File: config.mk
export PLATFORM = ihp-sg13g2
export DESIGN_NAME = serial_uart_tx
export DESIGN_NICKNAME = d
export VERILOG_FILES = /design/src/rtl/serial_uart_tx.sv
export SDC_FILE = /design/constraint.sdc
export NUM_CORES = 1
export LEC_CHECK = 0
export ABC_CLOCK_PERIOD_IN_PS = 1150
export BUFFER_PORTS_ARGS = -buffer_cell sg13g2_buf_2
export CORE_MARGIN = 24
export CORE_UTILIZATION = 30
export DETAILED_ROUTE_END_ITERATION = 8
export PLACE_DENSITY = 0.56
export SETUP_SLACK_MARGIN = 0.4
export SLEW_MARGIN = 20
export SYNTH_ARGS = -nofsm -noshare
export SYNTH_HDL_FRONTEND = slang
export SYNTH_SLANG_ARGS = --single-unit
File: constraint.sdc
create_clock -name clock -period 1.15 [get_ports clock]
set_input_delay 0.115 -clock clock [delete_from_list [all_inputs] [get_ports clock]]
set_output_delay 0.115 -clock clock [all_outputs]
set_load 0.02 [all_outputs]
File: src/rtl/serial_uart_tx.sv
// serial_uart_tx: FIFO-buffered 8N1 UART transmitter for the serial console.
// Bytes are sent LSB first with no idle gap between queued frames.
module serial_uart_tx #(
  parameter int CLKS_PER_BIT = 434,
  parameter int FIFO_AW = 3
) (
  input  logic       clock,
  input  logic       reset,
  input  logic [7:0] data_in,
  input  logic       wren_in,
  output logic       ready_out,
  output logic       tx_out,
  output logic       busy_out,
  output logic       overflow_out
);
  localparam int BW = $clog2(CLKS_PER_BIT);
  localparam logic [BW-1:0] BLAST = BW'(CLKS_PER_BIT - 1);
  localparam logic [FIFO_AW:0] DEPTH = {1'b1, {FIFO_AW{1'b0}}};
  typedef enum logic [1:0] {IDLE, START, DATA, STOP} state_t;
  state_t state, state_nxt;
  logic [7:0] mem [2**FIFO_AW];
  logic [FIFO_AW-1:0] rptr, wptr;
  logic [FIFO_AW:0] count;
  logic [BW-1:0] bcnt, bcnt_nxt;
  logic [2:0] bidx, bidx_nxt;
  logic [7:0] shift, shift_nxt;
  logic tx_nxt, bterm, pop, push;
  // fullness uses the pre-edge count, so a same-edge pop never rescues a push
  assign push = wren_in && count != DEPTH;
  assign bterm = bcnt == BLAST;
  assign ready_out = count != DEPTH;
  assign busy_out = state != IDLE || count != '0;
  always_comb begin
    state_nxt = state;
    case (state)
      IDLE:  state_nxt = count != '0 ? START : IDLE;
      START: state_nxt = bterm ? DATA : START;
      DATA:  state_nxt = bterm && bidx == 3'd7 ? STOP : DATA;
      STOP:  state_nxt = !bterm ? STOP : count != '0 ? START : IDLE;
    endcase
    pop = count != '0 && (state == IDLE || (state == STOP && bterm));
    bcnt_nxt = (state == IDLE || bterm) ? '0 : bcnt + BW'(1);
    bidx_nxt = state == DATA ? bidx + 3'(bterm) : '0;
    shift_nxt = pop ? mem[rptr] : (state == DATA && bterm) ? shift >> 1 : shift;
    tx_nxt = state_nxt == START ? 1'b0 : state_nxt == DATA ? shift_nxt[0] : 1'b1;
  end
  always_ff @(posedge clock or negedge reset) begin
    if (!reset) begin
      state <= IDLE;
      rptr <= '0;
      wptr <= '0;
      count <= '0;
      bcnt <= '0;
      bidx <= '0;
      shift <= '0;
      tx_out <= 1'b1;
      overflow_out <= 1'b0;
    end else begin
      state <= state_nxt;
      bcnt <= bcnt_nxt;
      bidx <= bidx_nxt;
      shift <= shift_nxt;
      tx_out <= tx_nxt;
      if (push) wptr <= wptr + FIFO_AW'(1);
      if (pop) rptr <= rptr + FIFO_AW'(1);
      count <= count + (FIFO_AW+1)'(push) - (FIFO_AW+1)'(pop);
      if (wren_in && !push) overflow_out <= 1'b1;
    end
  end
  always_ff @(posedge clock) if (push) mem[wptr] <= data_in;
endmodule

After elaboration in Yosys (flattened, before gate mapping)
Memories as Yosys holds them, arrays and structs flattened.
Index checks and enable logic that the tools add are counted.
- bits in registers: 34
- memory bits (writable): 64
- input bits: 11
- output and inout port bits: 4
- logic and storage cells: 52
- memories kept: 1
- add/subtract/negate cells: 6
- equality and inequality tests: 8
- multiplexer cells: 13
- reductions and logical operators: 14
- memory list (memory ; words ; bits a word ; read ports ; clocked after Yosys merged registers in ; wr ports ; RTL line ; RTL):
    mem ; 8 ; 8 ; 1 ; 0 ; 1 ; 21 ; logic [7:0] mem [2**FIFO_AW];
- operator list (cell ; number):
    $mux 8 ; 2
    $add 9x1->9 const B ; 1
    $eq 9x9->1 const B ; 1
    $mux 9 ; 1
    $pmux 2 s4 ; 1
    $add 3x1->3 const B ; 2
    $eq 2x2->1 const B ; 3
    $logic_and 1x1->1 ; 6
    $mux 1 ; 6
    $add 4x1->4 ; 1
    $eq 2x1->1 const B ; 2
    $mux 2 ; 2
    $ne 4x4->1 const B ; 1
    $reduce_bool 2->1 ; 2
    $reduce_bool 4->1 ; 1
    $sub 4x1->4 ; 1
    $add 3x1->3 ; 1
    $eq 3x3->1 const B ; 1
    $logic_or 1x1->1 ; 3
    $mux 3 ; 1
    $logic_not 2->1 ; 1
    $logic_not 1->1 ; 1

Longest topological paths before layout
Gate-level depths: netlist of the first run.
- depth in word-level cells: 7
- gate-level depth with buffers: 9
- mapped depth without buffers: 6

Worst setup path before layout of the first run
Ideal clock, no wire load.
- path kind: reg-to-reg
- start point: register count[2]
- end point: memory mem[5][0]
- setup time: 0.122 ns
- data arrival time: 1.013 ns
- data required time: 1.028 ns
- slack: 0.015 ns
- stages on the path, launching flop included: 10
- buffers on the path: 3
- clock period less this slack: 1.135 ns
- cells stage by stage: dfrbpq_1 -> buf_8 -> nor3_2 -> and2_1 -> inv_4 -> and3_1 -> buf_4 -> nand3_1 -> buf_4 -> mux2_1
- longest elaborated chain between the ends: 4
- ends and longest elaborated chain (item ; RTL line ; RTL):
    start, declared ; 23 ; logic [FIFO_AW:0] count;
    start signal, assigned ; 66 ; count <= count + (FIFO_AW+1)'(push) - (FIFO_AW+1)'(pop);
    $ne 4x4->1 ; n/a ;
    via ready_out ; 11 ; output logic ready_out,
    $logic_and 1x1->1 ; 29 ; assign push = wren_in && count != DEPTH;
    $mux 1 ; 70 ; always_ff @(posedge clock) if (push) mem[wptr] <= data_in;
    $mux 1 (not written as such) ; 70 ;
    end, declared ; 21 ;
The timed path passes the listed nets, and every way through them passes these cells.

Worst setup path in the final report of the first run
- start point: register count[2]
- end point: register shift[1]
- longest elaborated chain between the ends: 3
- elaborated cells between the ends (all ways): 4
- those cells by class: 1 x mux; 3 x reduce/logical
- ends and longest elaborated chain (item ; RTL line ; RTL):
    $reduce_bool 4->1 * ; 41 ; pop = count != '0 && (state == IDLE || (state == STOP && bterm));
    $logic_and 1x1->1 * ; 41 ;
    $mux 8 or $reduce_bool 2->1 (tied branches) ; n/a ;
    end signal, assigned ; 62 ; shift <= shift_nxt;
    end, declared ; 26 ; logic [7:0] shift, shift_nxt;
Every way passes the cells marked *; elsewhere a longest branch is shown, timed or not.
A chain may end at the register's enable or synchronous reset.

==> flow_metrics.tcl, run 1 <==
set metrics [dict create \
    cp_max_fo 6 \
    clock-sinks 98 \
    die_area_um2 47400 \
    post_synth_inst_count 365 \
    n_antenna_cell 0 \
    fill_cells 1684 \
    rsz_0062_raised_after_global_routing "yes" \
    whs_path_depth 2 \
    final_layout_size_suffix_gt1_frac 0.222 \
    drv_cap 0 \
    hold_path_class "input port to register" \
    post-route-min-period_ns 1.17 \
    setup-tns-final_ns -0.0169 \
    synth-warning-count 1 \
    slew_viol_final 0 \
    port_buffers 14 \
    wl_metal3_um 6060 \
    yosysTopAreaCell "sg13g2_dfrbpq_1" \
    fin_crit_sh 1.01 \
    worst_setup_path_category "register to register" \
    drc_errors 0 \
    synth-seq-area-share 0.555 \
    tritoncts "built" \
    gp_routability_congestion 0.466 \
    detail_route.vias_per_cell 5.79 \
    fanout_violations 1 \
    setup_slack_ns -0.0169 \
    crit_path_start_kind "register" \
    timing.critical_path.arrival_ns 1.35 \
    drt.antenna.violating_nets 0 \
    post_drt_wl_per_cell_um 27.4 \
    leading_cell_types_in_the_layout_fill_and_taps_excluded "sg13g2_dfrbpq_1 (91), sg13g2_mux2_1 (74), sg13g2_tiehi (64)" \
    nWellTaps 0 \
    synth_top_cells_by_area "sg13g2_dfrbpq_1 (56%), sg13g2_mux2_1 (16%), sg13g2_mux4_1 (7.1%)" \
    synth_top_area_frac 0.555 \
    worst-r2r-setup-slack_ns -0.02 \
    first_pass_iters 4 \
    areaGrowthSynthToFinish_pct 24.4 \
    grt_start_max_net_pins 17 \
    fp.coreArea_um2 28200 \
    power_density_nw_per_um2 1340 \
    cts_root_buf "sg13g2_buf_8" \
    metal2Wirelength_um 8010 \
    timing.final.setup_violations 1 \
    metal4WireLength_um 128 \
    cts_buffers 17 \
    detailroute.via_count 2998 \
    tightestPinTransition_ns 0.228 \
    ys_types 34 \
    postLayoutCoreUtil 0.382 \
    htreeDepth 4 \
    place_hpwl_um 10200 \
    postSynthRegisterBits 98 \
    syn-cell-area_um2 8650 \
    drt-total-wl_um 14200 \
    critical_path_required_ns 1.33 \
    first_global_vias 3205 \
    syn_avg_cell_area_um2 23.7 \
    clock_latency_of_the_later_clocked_register_in_the_worst_skew_pair_ns 0.30 \
    critPathCaptureType "register" \
    fp-row-count 44 \
    vdd_ir_drop_max_mv 6.81 \
    num_io_pins 15 \
    layout_commonest_cell "sg13g2_dfrbpq_1" \
    number_of_antenna_violations_at_the_first_check_in_global_routing 0 \
    slew_headroom 0.909 \
    clock_buffer_depth 2 \
    detailedPlace.worstSlack_ns -0.0677 \
    global_route.usage.total 0.0412 \
    fmax_mhz 857 \
    start_util 0.307 \
    clock_skew_ns 0.00357 \
    run_status "complete, but fails checks" \
    final_count_of_hold_timing_violations 0 \
    first_iter_violations 128 \
    floorplan_die_width_um 218 \
    die_h_um 218 \
    first_pass_grt_wire_length_um 22400 \
    r2r_cells 8 \
    num-nets-final 517 \
    failed_checks "fanout limit, setup timing" \
    clk_pin_slew_worst_paths_ns 0.03 \
    cellLeakagePower_uw 1.17 \
    grt_overflow 0 \
]
## synth_stat cells, drive strengths merged
cell / n
nand2b: 5
nor2b: 3
or2: 1
xor2: 6
and2: 6
nor2: 18
a22oi: 8
mux2: 74
nor4: 4
mux4: 16
buf: 35
a221oi: 1
nand3b: 4
dfrbpq: 98
nand2: 18
and3: 2
a21oi: 8
xnor2: 14
nand3: 19
inv: 7
a21o: 3
nor3: 7
tiehi: 1
nand4: 4
o21ai: 3
## worst paths after layout
kind                               from           end
setup / recovery               count[2]      shift[1]
hold / removal                  wren_in  overflow_out
setup reg to reg               count[2]      shift[1]
hold reg to reg            overflow_out  overflow_out
max in group asynchronous         reset      count[1]
min in group asynchronous         reset      shift[1]
## cell type report
| type | instances | area, um^2 | area share |
|---|---|---|---|
| Clock buffer | 17 | 749 | 0.0697 |
| Clock inverter | 14 | 76.2 | 0.00709 |
| Inverter | 7 | 50.8 | 0.00472 |
| Multi-Input combinational cell | 224 | 3430 | 0.319 |
| Sequential cell | 98 | 4810 | 0.448 |
| Tie cell | 64 | 464 | 0.0432 |
| Timing Repair Buffer | 94 | 1160 | 0.108 |
## what timing repair did
action | 4_1_cts | 5_1_grt
pin swaps | 23 | 14
resized for setup | 39 | 17
hold endpoints to repair | 0 | 0
setup endpoints to repair | 99 | 100
setup buffers | 16 | 7
hold buffers | 0 | 0
## state kept, by name (all words and copies together), names as in the netlist
signal,count
bcnt,9
overflow_out,1
state,2
tx_out,1
rptr,3
bidx,3
wptr,3
count,4
shift,8
mem,64
## power by group
part           switching (uW)  total (uW)  internal [uW]
Combinational            1400        3810           2410
Sequential                621        7370           6750
Clock                    1060        3180           2120
## metal layers
metal   vias to the layer above  global-route usage  part of all wire
Metal1                     1622                   -                 -
Metal2                     1349               0.103              0.56
Metal3                       27              0.0655              0.43
Metal4                        0                   0            0.0090
Metal5                        -                   0                 0
## cells by family after synthesis
logic type / share of synthesized area
AOI/OAI and AO/OA: 0.0285
xor gates and xnor gates: 0.0336
buffers and inverters: 0.0583
DFF: 0.555
muxes: 0.226
other: 0.000839
and+or+nand+nor: 0.0976
## stage by stage
stage	hold WS (ns)	instance area (um^2)	std cells	total power [uW]
5_1_grt	0.0581	10800	518	15000
3_3_place_gp	0.276	9450	464	10800
2_1_floorplan	0.212	9220	428	10100
3_5_place_dp	0.280	9450	464	10900
6_report	0.0579	10800	518	14400
4_1_cts	0.0476	10500	511	14300
## critical path, stage by stage, from the launching register on
cell and delay (ns):
sg13g2_dfrbpq_2 0.19, sg13g2_buf_2 0.08, sg13g2_nor4_2 0.17, sg13g2_buf_2 0.14, sg13g2_nor3_2 0.04, sg13g2_a21o_2 0.16
sg13g2_buf_8 0.09, sg13g2_a22oi_1 0.11, sg13g2_nand2_1 0.07
No activity file was read; power rests on OpenSTA's default activity.
==> run 2: changes to the inputs <==
--- a/config.mk
+++ b/config.mk
@@ -10,7 +10,7 @@
 export CORE_MARGIN = 24
 export CORE_UTILIZATION = 30
 export DETAILED_ROUTE_END_ITERATION = 8
-export PLACE_DENSITY = 0.56
+export PLACE_DENSITY = 0.46
 export SETUP_SLACK_MARGIN = 0.4
 export SLEW_MARGIN = 20
 export SYNTH_ARGS = -nofsm -noshare
==> run 2 against run 1 <==
Global-route usage rose by 0.10 points. Maximum frequency rose by 1.6%. Combinational power fell by 4%. Via count fell by 1.6%. Sequential power barely moved. Sequential cell count did not move. Cell count fell by 0.97%. Total power fell by 1.1%. Critical endpoint is now tx_out. Critical path type unchanged. Clock power barely moved. First-iteration DRC count fell by 27%. The run ends with fanout limit unresolved. Cell area fell by 1.0%. Worst setup slack improved by 0.018 ns.
==> flow_metrics.tcl, run 2 (same netlist as run 1, synthesis figures left out) <==
set metrics [dict create \
    slew_headroom 0.903 \
    whs_path_depth 2 \
    slew_viol_final 0 \
    port_buffers 14 \
    n_antenna_cell 0 \
    timing.final.setup_violations 0 \
    drt-total-wl_um 14500 \
    power_density_nw_per_um2 1330 \
    tritoncts "built" \
    areaGrowthSynthToFinish_pct 23.1 \
    clock_latency_of_the_later_clocked_register_in_the_worst_skew_pair_ns 0.30 \
    power.clock.fraction 0.224 \
    combinationalPowerShare 0.258 \
    postLayoutCoreUtil 0.378 \
    htreeDepth 4 \
    detailroute.via_count 2951 \
    num-nets-final 512 \
    regToRegStartpoint "bcnt[4]" \
    final_layout_size_suffix_gt1_frac 0.214 \
    min_to "overflow_out" \
    fp-row-count 44 \
    clock_skew_ns 0.00476 \
    grt_start_max_net_pins 17 \
    worst_r2r_dst "tx_out" \
    run_status "complete, but fails checks" \
    crit_path_start_kind "register" \
    hold_path_class "input port to register" \
    multiInputGateArea_um2 3430 \
    fill_cells 1743 \
    nWellTaps 0 \
    drc_errors 0 \
    cts_hold_buffers 0 \
    detailedPlace.worstSlack_ns -0.0439 \
    first_pass_iters 4 \
    fmax_mhz 870 \
    die_area_um2 47400 \
    fanout_violations 1 \
    num_io_pins 15 \
    finish.cell_count_without_fillers 513 \
    setup_slack_ns 0.00121 \
    start_util 0.307 \
    global_route.usage.total 0.0422 \
    cellInternalPower_uw 11200 \
    tightestPinTransition_ns 0.242 \
    detail_route.vias_per_cell 5.75 \
    worst_hold_startpoint "wren_in" \
    largest_reg_flops 64 \
    cellLeakagePower_uw 1.17 \
    cp_max_fo 4 \
    grt_overflow 0 \
    biggestRegsByFlops "mem x64, bcnt x9, shift x8" \
    gr_metal4_demand_resource 0 \
    clk_pin_slew_worst_paths_ns 0.03 \
    worst_setup_path_category "register to register" \
    critical_path_required_ns 1.30 \
    failed_checks "fanout limit" \
    first_iter_violations 94 \
    power_switching_share 0.213 \
    grt.busiest_layer "Metal2" \
    switchingPower_uw 3020 \
    drt.antenna.violating_nets 0 \
    rsz_0062_raised_after_global_routing "yes" \
    final_count_of_hold_timing_violations 0 \
    first_pass_grt_wire_length_um 22400 \
    drv_cap 0 \
    fin_crit_sh 0.999 \
    seqCellArea_um2 4820 \
    gp_routability_congestion 0.473 \
    proportion_of_power_drawn_by_flip_flops_and_latches 0.517 \
    worst-r2r-setup-slack_ns 0.001 \
    number_of_antenna_violations_at_the_first_check_in_global_routing 0 \
    die_h_um 218 \
    groute.layer.metal2.usage 0.0989 \
    detailed_place.area_um2 9410 \
    first_global_vias 3291 \
    vdd_ir_drop_max_mv 11.8 \
    clock-sinks 98 \
    timing.critical_path.arrival_ns 1.30 \
    cts_buffers 17 \
    cts_root_buf "sg13g2_buf_8" \
    floorplan_die_width_um 218 \
    registers.top_by_ff_count "mem" \
    numPlacedInstances 459 \
    fp.coreArea_um2 28200 \
    final_cell_area_um2 10600 \
    post-route-min-period_ns 1.15 \
    leading_cell_types_in_the_layout_fill_and_taps_excluded "sg13g2_dfrbpq_1 (90), sg13g2_mux2_1 (74), sg13g2_tiehi (64)" \
    critPathCaptureType "register" \
    place_hpwl_um 9810 \
    layout_commonest_cell "sg13g2_dfrbpq_1" \
    r2r_cells 6 \
    clock_buffer_depth 2 \
    post_drt_wl_per_cell_um 28.2 \
    use_metal3 0.0724 \
]
-- run 2: layer usage --
metal	wire length (um)	up-vias
Metal5	0	-
Metal4	39	0
Metal3	6650	12
Metal2	7790	1335
Metal1	-	1604
-- run 2: stage by stage --
step           setup TNS (ns)  total power (uW)  hold WS (ns)
2_1_floorplan               0             10100         0.212
3_3_place_gp          -0.0284             10800         0.273
3_5_place_dp          -0.0865             10800         0.274
4_1_cts                     0             14300        0.0401
5_1_grt                 -1.69             14900        0.0487
6_report                    0             14200        0.0600
-- run 2: how the worst max path moves through the flow --
| stage | slack [ns] | startpoint | depth (start not counted) | to |
|---|---|---|---|---|
| floorplan | 0.03 | count[2] | 9 | mem[5][0] |
| global placement | -0.02 | count[2] | 7 | tx_out |
| detailed placement | -0.04 | state[1] | 6 | count[1] |
| CTS | 0.002 | bcnt[5] | 6 | rptr[2] |
| global route | -0.08 | bcnt[4] | 11 | bcnt[8] |
| finish | 0.001 | bcnt[4] | 6 | tx_out |
-- run 2: what timing repair did --
action                                 CTS  global route
setup buffers                           20             3
resized for setup                       32            11
endpoints found under the hold margin    0             0
pin swaps                               25            13
setup endpoints to repair               98           100
cloned                                   0             0
-- run 2: layout make-up --
type,count,share of cell area
clock buffers,17,0.0704
clock inverters,14,0.00716
inverters,7,0.00443
multi-input cells,224,0.323
flip-flops and latches,98,0.452
tie cells,64,0.0436
repair buffers,89,0.0992
-- run 2: worst max-delay path, stage by stage (launching register included) --
cell,delay [ns]
sg13g2_dfrbpq_2,0.19
sg13g2_buf_1,0.07
sg13g2_nand2_2,0.06
sg13g2_nor4_2,0.18
sg13g2_and3_1,0.19
sg13g2_mux2_1,0.19
sg13g2_o21ai_1,0.13
-- run 2: power by group through the flow --
| stage | clock, uW | sequential (uW) | combinational (uW) |
|---|---|---|---|
| after global routing | 3400 | 7480 | 3980 |
| after floorplan | 0 | 7140 | 2970 |
| after global placement | 0 | 7360 | 3430 |
| final | 3190 | 7350 | 3670 |
| after detailed placement | 0 | 7380 | 3450 |
| after CTS | 3270 | 7370 | 3640 |
==> run 3: changes to the inputs <==
--- a/config.mk
+++ b/config.mk
@@ -5,12 +5,13 @@
 export SDC_FILE = /design/constraint.sdc
 export NUM_CORES = 1
 export LEC_CHECK = 0
-export ABC_CLOCK_PERIOD_IN_PS = 1150
+export ABC_CLOCK_PERIOD_IN_PS = 1370
 export BUFFER_PORTS_ARGS = -buffer_cell sg13g2_buf_2
 export CORE_MARGIN = 24
 export CORE_UTILIZATION = 30
+export CTS_BUF_LIST = sg13g2_buf_8
 export DETAILED_ROUTE_END_ITERATION = 8
-export PLACE_DENSITY = 0.46
+export PLACE_DENSITY = 0.44
 export SETUP_SLACK_MARGIN = 0.4
 export SLEW_MARGIN = 20
 export SYNTH_ARGS = -nofsm -noshare
==> constraint.sdc (replaced) <==
create_clock -name clock -period 1.37 [get_ports clock]
set_input_delay 0.137 -clock clock [delete_from_list [all_inputs] [get_ports clock]]
set_output_delay 0.137 -clock clock [all_outputs]
set_load 0.02 [all_outputs]
==> run 3 against run 2 <==
The run still ends with fanout limit unresolved. Core utilization shrank 0.66 points. Wire length grew 2.2%. Maximum frequency grew 4.5%. Clock power shrank 47%. Worst setup slack gained 0.27 ns. Global-route usage grew 0.16 points. Worst hold slack gained 0.087 ns. Sequential power shrank 16%. Sequential share of layout area grew 0.93 points. Register-to-register slack gained 0.27 ns. Sequential cell count is the same. Critical endpoint is now mem[4][7]. Largest power group unchanged.
==> flow_metrics.tcl, run 3 (same netlist as run 1, synthesis figures left out) <==
set metrics [dict create \
    grt_overflow 0 \
    fp.coreArea_um2 28200 \
    rsz_0062_raised_after_global_routing "yes" \
    tritoncts "built" \
    power.total_uw 11100 \
    metal2Wirelength_um 8140 \
    fin_crit_sh 0.803 \
    place_hpwl_um 10300 \
    detailed_place.area_um2 9110 \
    worst_setup_path_category "register to register" \
    fp-row-count 44 \
    clock_buffer_depth 2 \
    postLayoutCoreUtil 0.371 \
    detail_route.vias_per_cell 5.73 \
    drv_cap 0 \
    num-nets-final 521 \
    clock_skew_ns 0.00990 \
    drt.antenna.violating_nets 0 \
    vdd_ir_drop_max_mv 13.5 \
    drc_errors 0 \
    crit_path_start_kind "register" \
    worst-r2r-setup-slack_ns 0.27 \
    slew_headroom 0.899 \
    fmax_mhz 909 \
    setup-tns-final_ns 0 \
    biggestRegsByFlops "mem x64, bcnt x9, shift x8" \
    nWellTaps 0 \
    first_iter_violations 84 \
    fanout_violations 1 \
    cellLeakagePower_uw 1.17 \
    failed_checks "fanout limit" \
    largest_reg_flops 64 \
    num_io_pins 15 \
    first_pass_iters 4 \
    detailedPlace.worstSlack_ns 0.0626 \
    leading_cell_types_in_the_layout_fill_and_taps_excluded "sg13g2_dfrbpq_1 (83), sg13g2_mux2_1 (74), sg13g2_tiehi (64)" \
    grt_start_max_net_pins 17 \
    cts_hold_buffers 0 \
    first_pass_grt_wire_length_um 23100 \
    setup_slack_ns 0.270 \
    layout_commonest_cell "sg13g2_dfrbpq_1" \
    run_status "complete, but fails checks" \
    drt-total-wl_um 14800 \
    detailroute.via_count 2993 \
    htreeDepth 4 \
    clock-sinks 98 \
    final_layout_size_suffix_gt1_frac 0.249 \
    die_h_um 218 \
    cp_max_fo 4 \
    start_util 0.307 \
    timing.critical_path.arrival_ns 1.22 \
    floorplan_die_width_um 218 \
    cts_buffers 17 \
    registers.top_by_ff_count "mem" \
    port_buffers 14 \
    critPathCaptureType "register" \
    seqCellArea_um2 4830 \
    cts_root_buf "sg13g2_buf_8" \
    post-route-min-period_ns 1.10 \
    die_area_um2 47400 \
    clk_pin_slew_worst_paths_ns 0.03 \
    tightestPinTransition_ns 0.252 \
    fill_cells 1767 \
    hold_path_class "input port to asynchronous set/reset pin" \
    number_of_antenna_violations_at_the_first_check_in_global_routing 0 \
    wl_metal3_um 6600 \
    critical_path_required_ns 1.49 \
    clock_latency_of_the_later_clocked_register_in_the_worst_skew_pair_ns 0.24 \
    first_global_vias 3304 \
    timing.final.setup_violations 0 \
    highest_layer_used_for_signal_routing "Metal4" \
    metal4WireLength_um 49 \
    gp_routability_congestion 0.466 \
    final_count_of_hold_timing_violations 0 \
    final_cell_area_um2 10500 \
    multiInputGateArea_um2 3460 \
    power_density_nw_per_um2 1060 \
    areaGrowthSynthToFinish_pct 20.9 \
    post_drt_wl_per_cell_um 28.3 \
    slew_viol_final 0 \
    global_route.usage.total 0.0438 \
    n_antenna_cell 0 \
]
==> run 3: cell types whose count changed in the layout (fill, tap and decap cells not counted), moves of 2 or more <==
cell / previous run / this run
sg13g2_buf_4: 4 / 10
sg13g2_buf_8: 19 / 36
sg13g2_nor2_2: 8 / 12
sg13g2_nor2_1: 10 / 6
sg13g2_dfrbpq_1: 90 / 83
sg13g2_nand2b_2: 0 / 2
sg13g2_nand2_2: 8 / 6
sg13g2_dfrbpq_2: 8 / 15
sg13g2_nand2b_1: 5 / 3
sg13g2_buf_16: 17 / 1
sg13g2_nand2_1: 10 / 12
==> run 3: worst paths after layout <==
path                             from            to  depth (start not counted)
max                          count[1]     mem[4][7]                          8
min                             reset  overflow_out                          1
max in group asynchronous       reset      shift[3]                          2
min in group clock         data_in[4]     mem[4][4]                          2
min reg2reg                  shift[2]      shift[2]                          2
max reg2reg                  count[1]     mem[4][7]                          8
==> run 3: routing by layer <==
layer | GRT usage | vias up
Metal2 | 0.107 | 1354
Metal1 | - | 1627
Metal5 | 0 | -
Metal4 | 0 | 0
Metal3 | 0.0723 | 12
==> run 3: timing repair <==
action,4_1_cts,5_1_grt
gates resized for setup,62,39
setup buffers,34,12
endpoints found under the setup margin,96,96
pin swaps,20,35
==> run 3: report_power, final <==
part,switching (uW),internal [uW]
Combinational,1170,2000
Clock,754,936
Sequential,534,5680
==> run 3: through the flow <==
| stage | cells | hold WS, ns |
|---|---|---|
| 6_report | 522 | 0.147 |
| 5_1_grt | 522 | 0.103 |
| 4_1_cts | 510 | 0.130 |
| 3_5_place_dp | 445 | 0.284 |
| 3_3_place_gp | 445 | 0.281 |
| 2_1_floorplan | 428 | 0.234 |
==> run 3: layout make-up <==
cell class	instances	area share
Clock inverter	14	0.00729
Sequential cell	98	0.462
Multi-Input combinational cell	224	0.331
Tie cell	64	0.0444
Inverter	7	0.00434
Clock buffer	17	0.0383
Timing Repair Buffer	98	0.113
==> run 3: worst max-delay path, stage by stage (launching register included) <==
cell and delay [ns]:
sg13g2_dfrbpq_2 0.21, sg13g2_nor3_2 0.05, sg13g2_and2_2 0.09, sg13g2_inv_4 0.03, sg13g2_nand3b_1 0.08, sg13g2_buf_4 0.11
sg13g2_nor3_2 0.13, sg13g2_buf_2 0.13, sg13g2_mux2_1 0.16
